### src/rtl/mem_access_stage.sv
// MEM pipeline stage: forwards ALU results to MEM/WB, or runs one data-memory
// transaction (load/store) with alignment check and ack timeout.
module mem_access_stage #(
   parameter int TIMEOUT_CYCLES = 255
) (
   input  logic        clk,
   input  logic        rst,
   input  logic        cHazard,
   input  logic [31:0] ALUOutIn,
   input  logic [31:0] RdDataBIn,
   input  logic [4:0]  WrNumIn,
   input  logic        RfWrEnableIn,
   input  logic        IsLoadInsnIn,
   input  logic        IsStoreInsnIn,
   output logic        DmemReq,
   output logic        DmemWe,
   output logic [31:0] DmemAddr,
   output logic [31:0] DmemWrData,
   input  logic        DmemAck,
   input  logic [31:0] DmemRdData,
   output logic [31:0] WbDataOut,
   output logic [4:0]  WrNumOut,
   output logic        RfWrEnableOut,
   output logic        BusErrOut,
   output logic        Stall,
   output logic        DbgState
);

   typedef enum logic {IDLE = 1'b0, ACCESS = 1'b1} state_t;

   localparam logic [7:0] TIMEOUT_LIMIT = 8'(TIMEOUT_CYCLES);

   state_t      r_state;
   state_t      w_next;
   logic [7:0]  r_cnt;
   logic [31:0] r_addr;
   logic [31:0] r_wdata;
   logic [4:0]  r_wr_num;
   logic        r_wr_en;
   logic        r_is_store;
   logic [31:0] r_wb_data;
   logic [4:0]  r_wb_num;
   logic        r_wb_en;
   logic        r_bus_err;

   logic        w_mem_op;
   logic        w_aligned;
   logic        w_timeout;

   assign w_mem_op  = (IsLoadInsnIn | IsStoreInsnIn) & ~cHazard;
   assign w_aligned = (ALUOutIn[1:0] == 2'b00);
   assign w_timeout = (r_cnt == TIMEOUT_LIMIT);

   // Memory handshake: DmemReq is high for the whole ACCESS state with
   // address/we/data held constant; a single-cycle DmemAck (with DmemRdData)
   // completes it, and DmemReq drops on the following edge.
   assign DmemReq    = (r_state == ACCESS);
   assign DmemWe     = (r_state == ACCESS) ? r_is_store : 1'b0;
   assign DmemAddr   = (r_state == ACCESS) ? r_addr : 32'd0;
   assign DmemWrData = (r_state == ACCESS) ? r_wdata : 32'd0;
   assign DbgState   = (r_state == ACCESS);

   assign WbDataOut     = r_wb_data;
   assign WrNumOut      = r_wb_num;
   assign RfWrEnableOut = r_wb_en;
   assign BusErrOut     = r_bus_err;

   always_ff @(posedge clk or negedge rst) begin
      if (!rst) r_state <= IDLE;
      else      r_state <= w_next;
   end

   always_comb begin
      w_next = r_state;
      Stall  = 1'b0;
      case (r_state)
         IDLE: begin
            if (w_mem_op && w_aligned) begin
               Stall  = 1'b1;
               w_next = ACCESS;
            end
         end
         ACCESS: begin
            // cHazard is deliberately not looked at: the in-flight op finishes.
            if (DmemAck || w_timeout) w_next = IDLE;
            else                      Stall  = 1'b1;
         end
         default: w_next = IDLE;
      endcase
   end

   always_ff @(posedge clk or negedge rst) begin
      if (!rst) begin
         r_cnt      <= 8'd0;
         r_addr     <= 32'd0;
         r_wdata    <= 32'd0;
         r_wr_num   <= 5'd0;
         r_wr_en    <= 1'b0;
         r_is_store <= 1'b0;
         r_wb_data  <= 32'd0;
         r_wb_num   <= 5'd0;
         r_wb_en    <= 1'b0;
         r_bus_err  <= 1'b0;
      end else begin
         r_bus_err <= 1'b0;
         case (r_state)
            IDLE: begin
               if (!w_mem_op) begin
                  r_wb_data <= ALUOutIn;
                  r_wb_num  <= WrNumIn;
                  r_wb_en   <= RfWrEnableIn & ~cHazard;
               end else if (w_aligned) begin
                  r_addr     <= ALUOutIn;
                  r_wdata    <= RdDataBIn;
                  r_wr_num   <= WrNumIn;
                  r_wr_en    <= RfWrEnableIn;
                  r_is_store <= IsStoreInsnIn;
                  r_cnt      <= 8'd0;
                  r_wb_en    <= 1'b0;
               end else begin
                  r_wb_en   <= 1'b0;
                  r_bus_err <= 1'b1;
               end
            end
            ACCESS: begin
               if (DmemAck) begin
                  // A load+store combination was captured as a store: no write-back.
                  if (!r_is_store) begin
                     r_wb_data <= DmemRdData;
                     r_wb_num  <= r_wr_num;
                     r_wb_en   <= r_wr_en;
                  end else begin
                     r_wb_en <= 1'b0;
                  end
               end else if (w_timeout) begin
                  r_bus_err <= 1'b1;
                  r_wb_en   <= 1'b0;
               end else begin
                  r_cnt <= r_cnt + 8'd1;
               end
            end
            default: ;
         endcase
      end
   end

endmodule

### config.mk
export PLATFORM = asap7
export DESIGN_NAME = mem_access_stage
export DESIGN_NICKNAME = d
export VERILOG_FILES = /design/src/rtl/mem_access_stage.sv
export SDC_FILE = /design/constraint.sdc
export NUM_CORES = 1
export LEC_CHECK = 0
export ABC_CLOCK_PERIOD_IN_PS = 310
export BUFFER_PORTS_ARGS = -buffer_cell BUFx2_ASAP7_75t_R
export CAP_MARGIN = 20
export CORE_ASPECT_RATIO = 2
export CORE_UTILIZATION = 46
export CORNER = TC
export DETAILED_ROUTE_END_ITERATION = 8
export GPL_ROUTABILITY_DRIVEN = 0
export PLACE_DENSITY_LB_ADDON = 0.3
export SLEW_MARGIN = 20
export SYNTH_ARGS = -nofsm -noshare
export SYNTH_HDL_FRONTEND = slang
export SYNTH_SLANG_ARGS = --single-unit
### constraint.sdc
# times in ps, capacitances in fF
create_clock -name clk -period 310 [get_ports clk]
set_input_delay 62 -clock clk [delete_from_list [all_inputs] [get_ports clk]]
set_output_delay 62 -clock clk [all_outputs]
set_load 2 [all_outputs]
# [Yosys cells after proc, flatten, opt, wreduce, memory -nomap -nowiden]
# Cells that the tools add are included.
[word_totals] wordCells=61 out_inout_bits=107 register_bits=119
[classes] bitwise=5 n_reduce_logical=6 add_sub_neg=1 mux=29 n_eq_ne=9
[op_table] cell="2-to-1 mux 32 bit" count=5
[op_table] cell="case mux 32 bit (2 select lines)" count=1
[op_table] cell="2-to-1 mux 8 bit" count=4
[op_table] cell="case mux 8 bit (2 select lines)" count=1
[op_table] cell="2-to-1 mux 5 bit" count=3
[op_table] cell="!= test 2 bit (second input constant)" count=7
[op_table] cell="2-to-1 mux 1 bit" count=11
[op_table] cell="case mux 5 bit (2 select lines)" count=1
[op_table] cell="adder 8 x 1 -> 8 bit (second input constant)" count=1
[op_table] cell="== test 8 bit (second input constant)" count=1
[op_table] cell="case mux 1 bit (2 select lines)" count=3
[op_table] cell="AND reduction 3 bit" count=2
[op_table] cell="AND reduction 4 bit" count=1
[op_table] cell="!= test 3 x 2 -> 1 bit (second input constant)" count=1
[op_table] cell="bitwise AND 1 bit" count=2
[op_table] cell="logical NOT 2 bit" count=1
[op_table] cell="NOT 1 bit" count=2
[op_table] cell="logical AND 1 bit" count=1
[op_table] cell="logical OR 1 bit" count=1
[op_table] cell="OR 1 bit" count=1

# [Depth between registers and ports, before layout]
# Gate-level depths: netlist of the first run.
[logic_depth] depth_word=5 mapped_depth=6

# [Worst setup path before layout of the first run]
# Ideal clock, no wire load.
[synth_timing] kind="register -> output" startpoint="reg r_cnt[2]" endpoint="out Stall" arrival_time_ps=216.3 path_stages_with_launch=5 slack_ps=31.7 required_time_ps=248.0 path_buffers=0 cell_sequence="DFFASRHQNx1 > OR5x1 > OA21x2 > NOR2x2 > INVx3"
[synth_between] elab_chain_len=4
[synth_lines] item="from (decl)" line_no="35" text="logic [7:0] r_cnt;"
[synth_lines] item="from (signal assigned)" line_no="139" text="r_cnt <= r_cnt + 8'd1;"
[synth_lines] item="== test 8 bit" line_no="52" text="assign w_timeout = (r_cnt == TIMEOUT_LIMIT);"
[synth_lines] item="logical OR 1 bit" line_no="85" text="if (DmemAck || w_timeout) w_next = IDLE;"
[synth_lines] item="2-to-1 mux 1 bit" line_no="85"
[synth_lines] item="case mux 1 bit (2 select lines)" line_no="76" text="case (r_state)"
[synth_lines] item="to (decl)" line_no="25" text="output logic Stall,"
# Every way passes these cells.

# [Worst setup path after layout of the first run]
[layout_timing] startpoint="reg r_cnt[3]" endpoint="out Stall"
# Same word-level chain as after synthesis.

==> results of run 1 <==
-- per-stage QoR --
| stage | instance area, um2 | setup TNS [ps] | hold slack, ps |
|---|---|---|---|
| after global routing | 133 | -968 | 4.01 |
| after global placement | 111 | 0 | 59.7 |
| after floorplan | 92.1 | 0 | 40.8 |
| after CTS | 125 | -328 | 0.0976 |
| after detailed placement | 111 | 0 | 61.1 |
| final | 133 | -310 | 8.90 |
-- layout by cell type, fill, tap and decap left out, types with 2 or more instances in the layout --
master       instances
AOI21x1              2
AO221x2              3
OR5x1                4
AND2x2              35
BUFx10              20
BUFx6f              43
BUFx4                3
BUFx12f             13
OR4x1                3
OAI21x1              2
OA21x2              41
AND4x1               2
BUFx2              254
OAI22x1              2
AND3x1               3
BUFx8                4
OR3x1                2
DFFASRHQNx1        119
BUFx16f              3
INVx1               50
NOR2x1             113
NOR2x2              32
NAND2x1             40
TIEHIx1            119
INVx3                2
OR2x2                2
BUFx3               32
AO21x1             106
-- worst max-delay path by stage --
stage                     slack (ps)  endpoint  cells after the start
after detailed placement          22   r_wr_en                      6
after global routing             -36     Stall                      5
after global placement            27   r_wr_en                      6
after floorplan                   32     Stall                      4
final                            -22     Stall                      5
after CTS                        -26     Stall                      5
-- registers in the layout, summed over array words and instances (netlist names) --
signal / count
r_wdata: 32
r_is_store: 1
WrNumOut: 5
r_addr: 32
DbgState: 1
r_wr_en: 1
WbDataOut: 32
BusErrOut: 1
RfWrEnableOut: 1
r_wr_num: 5
r_cnt: 8
-- area by class of cell --
class / count / area (um2) / area share [%]
Tap cell: 142 / 4.14 / 3.12
Clock buffer: 28 / 4.90 / 3.69
Timing Repair Buffer: 345 / 32.6 / 24.6
Clock inverter: 1 / 0.0729 / 0.0550
Tie cell: 119 / 5.21 / 3.92
Sequential cell: 119 / 45.1 / 34.0
Inverter: 52 / 2.41 / 1.81
Multi-Input combinational cell: 397 / 38.2 / 28.8
-- Yosys cell counts (all sizes together) --
cell type  number
DFFASRHQN     119
INV            52
NAND3           1
OR5             4
NAND2          40
AO22            1
BUF            41
OR2             2
OR4             3
OAI22           2
OAI21           2
AOI21           2
AND4            3
AO31            1
AO21          106
OR3             2
TIEHI           1
NOR2          145
OA21           41
AND2           35
AND3            3
AO221           4
-- metal layers --
layer | GRT usage [%] | part of all wire, % | vias up
M1 | - | - | 2708
M2 | 19.6 | 30 | 3923
M3 | 22.9 | 55 | 479
M4 | 4.07 | 9.1 | 127
M5 | 5.35 | 6.3 | 0
M6 | 0 | 0 | 0
M7 | 0 | 0 | -
-- worst max-delay path: stages (launching register included) --
cell and delay (ps):
DFFASRHQNx1 61, OR5x1 53, OA21x2 31, NOR2x2 15, INVx3 10, BUFx6f 17
-- power by group --
group          switching, mW  internal [mW]  leakage, nW
Combinational          0.219          0.269         80.6
Sequential            0.0955          0.519         20.7
Clock                  0.173          0.317         7.15
-- cell families (layout without fill, tap and decap cells) --
| kind of cell | count (synthesis) | after routing | share of synthesized area, % |
|---|---|---|---|
| AND/OR/NAND/NOR | 238 | 238 | 24.3 |
| AO/OA/AOI/OAI | 159 | 159 | 17.5 |
| flip-flops | 119 | 119 | 51.9 |
| buffers and inverters | 93 | 426 | 6.27 |
| other | 1 | 119 | 0.0503 |
-- repair_timing --
item | 4_1_cts | 5_1_grt
setup endpoints to repair | 68 | 104
resized for setup | 66 | 101
pin swaps | 2 | 3
gates cloned | 9 | 9
setup buffers | 17 | 10
hold endpoints to repair | 84 | 8
hold buffers | 65 | 8
==> metrics.md, run 1 <==
| Metric | Value |
|---|---|
| Outcome | finished, violations left |
| Violated checks | setup timing |
| Clock skew | between 5 and 6 ps |
| Post-synth top area cell | DFFASRHQNx1 |
| Max Slew Vio Count | 0 |
| Mapped Avg Cell Area | 0.143 um2 |
| Worst Max-Slew Pin Slew | 231 ps |
| Synth cell types | 26 |
| CTS sink cnt | between 100 and 150 |
| Chip width | 11.7 um |
| Synth Instances | 610 |
| IO buf count | 214 |
| Fin nets | 1,159 |
| Worst reg2reg path endpoint | r_wdata[18] |
| VDD IR-drop max | 4.93 mV |
| Yosys top cell area share | between 50% and 60% |
| Gr ovfl total | 0 |
| Initial drt markers | around 140 |
| Vias in the first global route | 6,881 |
| Diode count | 0 |
| Pre-CTS setup slack | ~22 ps |
| Die H | 21.4 um |
| Hold violation total from the final report | 0 |
| Die area | 251 um2 |
| CORE AREA | 185 um2 |
| Post-synthesis register bit count | 119 |
| M3 Routed Length | 1290 um |
| WS Path Type | flip-flop to output pin |
| CTS tree | built |
| Antenna viol nets, final | 0 |
| Worst-Skew Late Latency | 83 ps |
| Num ports | ~220 |
| Tcrit/Tclk final | 107% |
| PD cells | 12,000 nW/um2 |
| CP startpoint kind | flip-flop |
| Synth top area cells | DFFASRHQNx1 52%, NOR2x1 14%, AO21x1 11% |
| Vias per cell | ~6 |
| Max Cap Viol | 0 |
| Hold WC Path Type | primary input to async pin |
| Clock root cell | BUFx4 |
| Pwr Total | 1.59 mW |
| Layout cell share with drive strength beyond 1 | 46.4% |
| Sequential share of the synthesized area | between 50 and 60% |
| Detailed-route wire length per cell | between 1.5 and 2 um |
| Filler Cell Count | 903 |
| Total GRT Usage | between 10% and 20% |
| M2 WL | 693 um |
| Slew margin rel. | 27.8% |
| Setup crit start | r_cnt[3] |
| Fmax | 3010 MHz |
| Worst r2r src | DbgState |
| Crit path max fanout | 2 |
| Setup violations, final | 37 |
| Final core utilization | 71.6% |
| Cell Count Post-Placement | 1,060 |
| Largest net degree at the start of global routing | approximately 140 |
| Drt drc | 0 |
| FP Rows | slightly above 70 |
| R2r setup slk | 2 ps |
| Drt total wl | 2350 um |
| Minimum clock period after layout | 332 ps |
| Layout Cells excl Fill | ~1,200 |
| RSZ-0062 raised after global routing | yes |
| Leak | 108 nW |
| First-pass GRT wire length | 3360 um |
| Reg2reg path depth | 5 |
| TritonRoute pass-1 iters | 4 |
| Routed length on M4 | 214 um |
| CP endpoint kind | output pin |
| Crit path DAT | 270 ps |
| WP data required | 248 ps |
| Clock buffer count from CTS | 17 |
| Clock transition at path regs | 13 ps |
| Clock buffer depth | 2 |
| Synth-to-Final Area Change | 52.5% |
| Post-DP HPWL | 1430 um |
| Yosys warns | 1 |
| Via Count | 7,237 |
| Mapped Area | 87.0 um2 |
| H-tree Lvls | 4 |
| Initial Utilization | 46.9% |
| Final WS setup | -22.4 ps |
Power figures use the tool's default switching activity.
==> inputs of run 2 (changes only) <==
GPL_TIMING_DRIVEN = 0   (was unset)
==> metrics.md, run 2 (synthesis gave the netlist of run 1 again) <==
| Metric | Value |
|---|---|
| Setup crit start | r_cnt[1] (was r_cnt[3]) |
| Diode count | 0 (unchanged) |
| Clock skew | 6.36 ps (was 5.06 ps) |
| Hold WC Path Type | primary input to async pin (unchanged) |
| Slew margin rel. | 70.9% (was 27.8%) |
| WP data required | 248 ps (about the same) |
| CP endpoint kind | output pin (unchanged) |
| Synth-to-Final Area Change | 58.7% (was 52.5%) |
| Worst Max-Slew Pin Slew | 93.2 ps (was 231 ps) |
| Fmax | 2950 MHz (was 3010 MHz) |
| Layout Cells excl Fill | 1,222 (was 1,203) |
| Max Cap Viol | 0 (unchanged) |
| Largest stage delay, worst path | 64 ps (was 61 ps) |
| Setup TNS | -1388 ps (was -310 ps) |
| Setup violations, final | 68 (was 37) |
| Chip width | 11.7 um (unchanged) |
| Hold violation total from the final report | 0 (unchanged) |
| M2 WL | 692 um (was 693 um) |
| Vias in the first global route | 7,221 (was 6,881) |
| Crit path DAT | 277 ps (was 270 ps) |
| Die H | 21.4 um (unchanged) |
| CP Buf/Inv Count | 2 (unchanged) |
| VDD IR-drop max | 4.42 mV (was 4.93 mV) |
| CP startpoint kind | flip-flop (unchanged) |
| Fin nets | 1,176 (was 1,159) |
| M3 Routed Length | 1250 um (was 1290 um) |
| Final WS setup | -29.0 ps (was -22.4 ps) |
| Worst-Skew Late Latency | 85 ps (was 83 ps) |
| Num ports | 215 (unchanged) |
| Max Slew Vio Count | 0 (unchanged) |
| Die area | 251 um2 (unchanged) |
| Cell Count Post-Placement | 1,086 (was 1,060) |
| Clock root cell | BUFx4 (unchanged) |
| Worst path cell trace | OR5x1, OA21x2, NOR2x2, INVx3, BUFx6f (unchanged) |
| Largest net degree at the start of global routing | 46 (was 137) |
| Commonest non-fill, non-tap cell in the layout | BUFx2 (unchanged) |
| WS Path Type | flip-flop to output pin (unchanged) |
| RSZ-0062 raised after global routing | yes (unchanged) |
| Clock transition at path regs | 13 ps (about the same) |
| TritonRoute pass-1 iters | 4 (unchanged) |
| Via Count | 7,287 (was 7,237) |
| Most frequent cells in the layout | 241 x BUFx2, 119 x DFFASRHQNx1, 119 x TIEHIx1, 106 x AO21x1, 82 x NOR2x1 (was 254 x BUFx2, 119 x DFFASRHQNx1, 119 x TIEHIx1, 113 x NOR2x1, 106 x AO21x1) |
| Post-DP HPWL | 1650 um (was 1430 um) |
| First-pass GRT wire length | 3590 um (was 3360 um) |
| Initial drt markers | 142 (unchanged) |
| Outcome | finished, violations left (unchanged) |
| Clock buffer count from CTS | 17 (unchanged) |
| Largest delay contributor family on the critical path | simple AND/OR/NAND/NOR gates (unchanged) |
| CTS sink cnt | 119 (unchanged) |
| Drt drc | 0 (unchanged) |
| Detailed-route wire length per cell | 1.94 um (was 1.95 um) |
| Crit path max fanout | 2 (unchanged) |
| Routed length on M4 | 242 um (was 214 um) |
| CTS tree | built (unchanged) |
| PD cells | 11,800 nW/um2 (was 12,000 nW/um2) |
| Layout cell share with drive strength beyond 1 | 50.1% (was 46.4%) |
| H-tree Lvls | 4 (unchanged) |
| Violated checks | setup timing (unchanged) |
| Gr ovfl total | 0 (unchanged) |
| IO buf count | 214 (unchanged) |
| Initial Utilization | 46.9% (unchanged) |
| Clock buffer depth | 2 (unchanged) |
| Crit-path slowest cell | DFFASRHQNx1 (unchanged) |
| Vias per cell | 5.96 (was 6.02) |
| Antenna viol nets, final | 0 (unchanged) |
| Leak | 120 nW (was 108 nW) |
| FP Rows | 71 (unchanged) |
| Worst r2r src | DbgState (unchanged) |
| CORE AREA | 185 um2 (unchanged) |
| Total GRT Usage | 11.6% (was 10.6%) |
| Minimum clock period after layout | 339 ps (was 332 ps) |
| Drt total wl | 2380 um (was 2350 um) |
| Tcrit/Tclk final | 109% (was 107%) |
==> run 2: changes by cell type in the layout (fill, tap and decap cells not counted), sizes merged <==
| cell | before | now |
|---|---|---|
| BUF | 373 | 393 |
| INV | 53 | 52 |
==> run 2: final timing paths <==
path,endpoint,slack [ps],cells after the start
worst max-delay path,Stall,-29,5
worst min-delay path,r_wdata[30],7,2
worst max register to register,WbDataOut[22],17,9
worst min register to register,r_cnt[7],61,1
max in group asynchronous,WrNumOut[2],202,3
min in group clk,BusErrOut,8,3
==> run 2: layout make-up <==
class,instances,area (um2)
Buffer,39,4.71
Clock buffer,31,5.29
Fill cell,849,47.3
Inverter,52,2.38
Multi-Input combinational cell,397,40.0
Sequential cell,119,45.1
Tap cell,142,4.14
Tie cell,119,5.21
Timing Repair Buffer,323,31.2
==> run 2: metrics by stage <==
| stage | instance area [um2] | worst slack, ps | total power, mW | hold WS (ps) | utilization, % |
|---|---|---|---|---|---|
| after global routing | 138 | -40.3 | 1.68 | 1.21 | 74.5 |
| final | 138 | -29.0 | 1.63 | 6.76 | 74.5 |
| after global placement | 112 | -5.41 | 1.00 | 59.6 | 60.4 |
| after detailed placement | 113 | -7.85 | 1.01 | 60.2 | 60.9 |
| after CTS | 133 | -29.6 | 1.61 | 0.207 | 72.0 |
| after floorplan | 92.1 | 31.7 | 0.885 | 40.8 | - |
==> run 2: report_power, final <==
group | internal, mW | switching (mW) | total, mW
Combinational | 0.276 | 0.223 | 0.499
Clock | 0.337 | 0.174 | 0.511
Sequential | 0.519 | 0.104 | 0.623
Total | 1.13 | 0.501 | 1.63
==> run 2: routing by layer <==
| layer | vias to the layer above | share of wire [%] | global-route usage (%) |
|---|---|---|---|
| M3 | 508 | 53 | 25.0 |
| M5 | 2 | 8.0 | 6.12 |
| M2 | 3873 | 29 | 20.5 |
| M1 | 2744 | - | - |
| M4 | 160 | 10 | 4.92 |
| M6 | 0 | 0 | 0 |
| M7 | - | 0 | 0 |
==> run 2: repair_timing <==
action,4_1_cts,5_1_grt
pin swaps,2,3
gates resized for setup,201,68
setup buffers,23,7
hold buffers,65,5
gates cloned,7,1
endpoints found under the hold margin,93,5
setup endpoints to repair,68,68
==> run 2: worst register-to-register path: cells and delay by family (launching register included) <==
kind                   cells  stage delay (ps)
buffers and inverters      7              156
AO/OA/AOI/OAI              2               47
flip-flops                 1               73
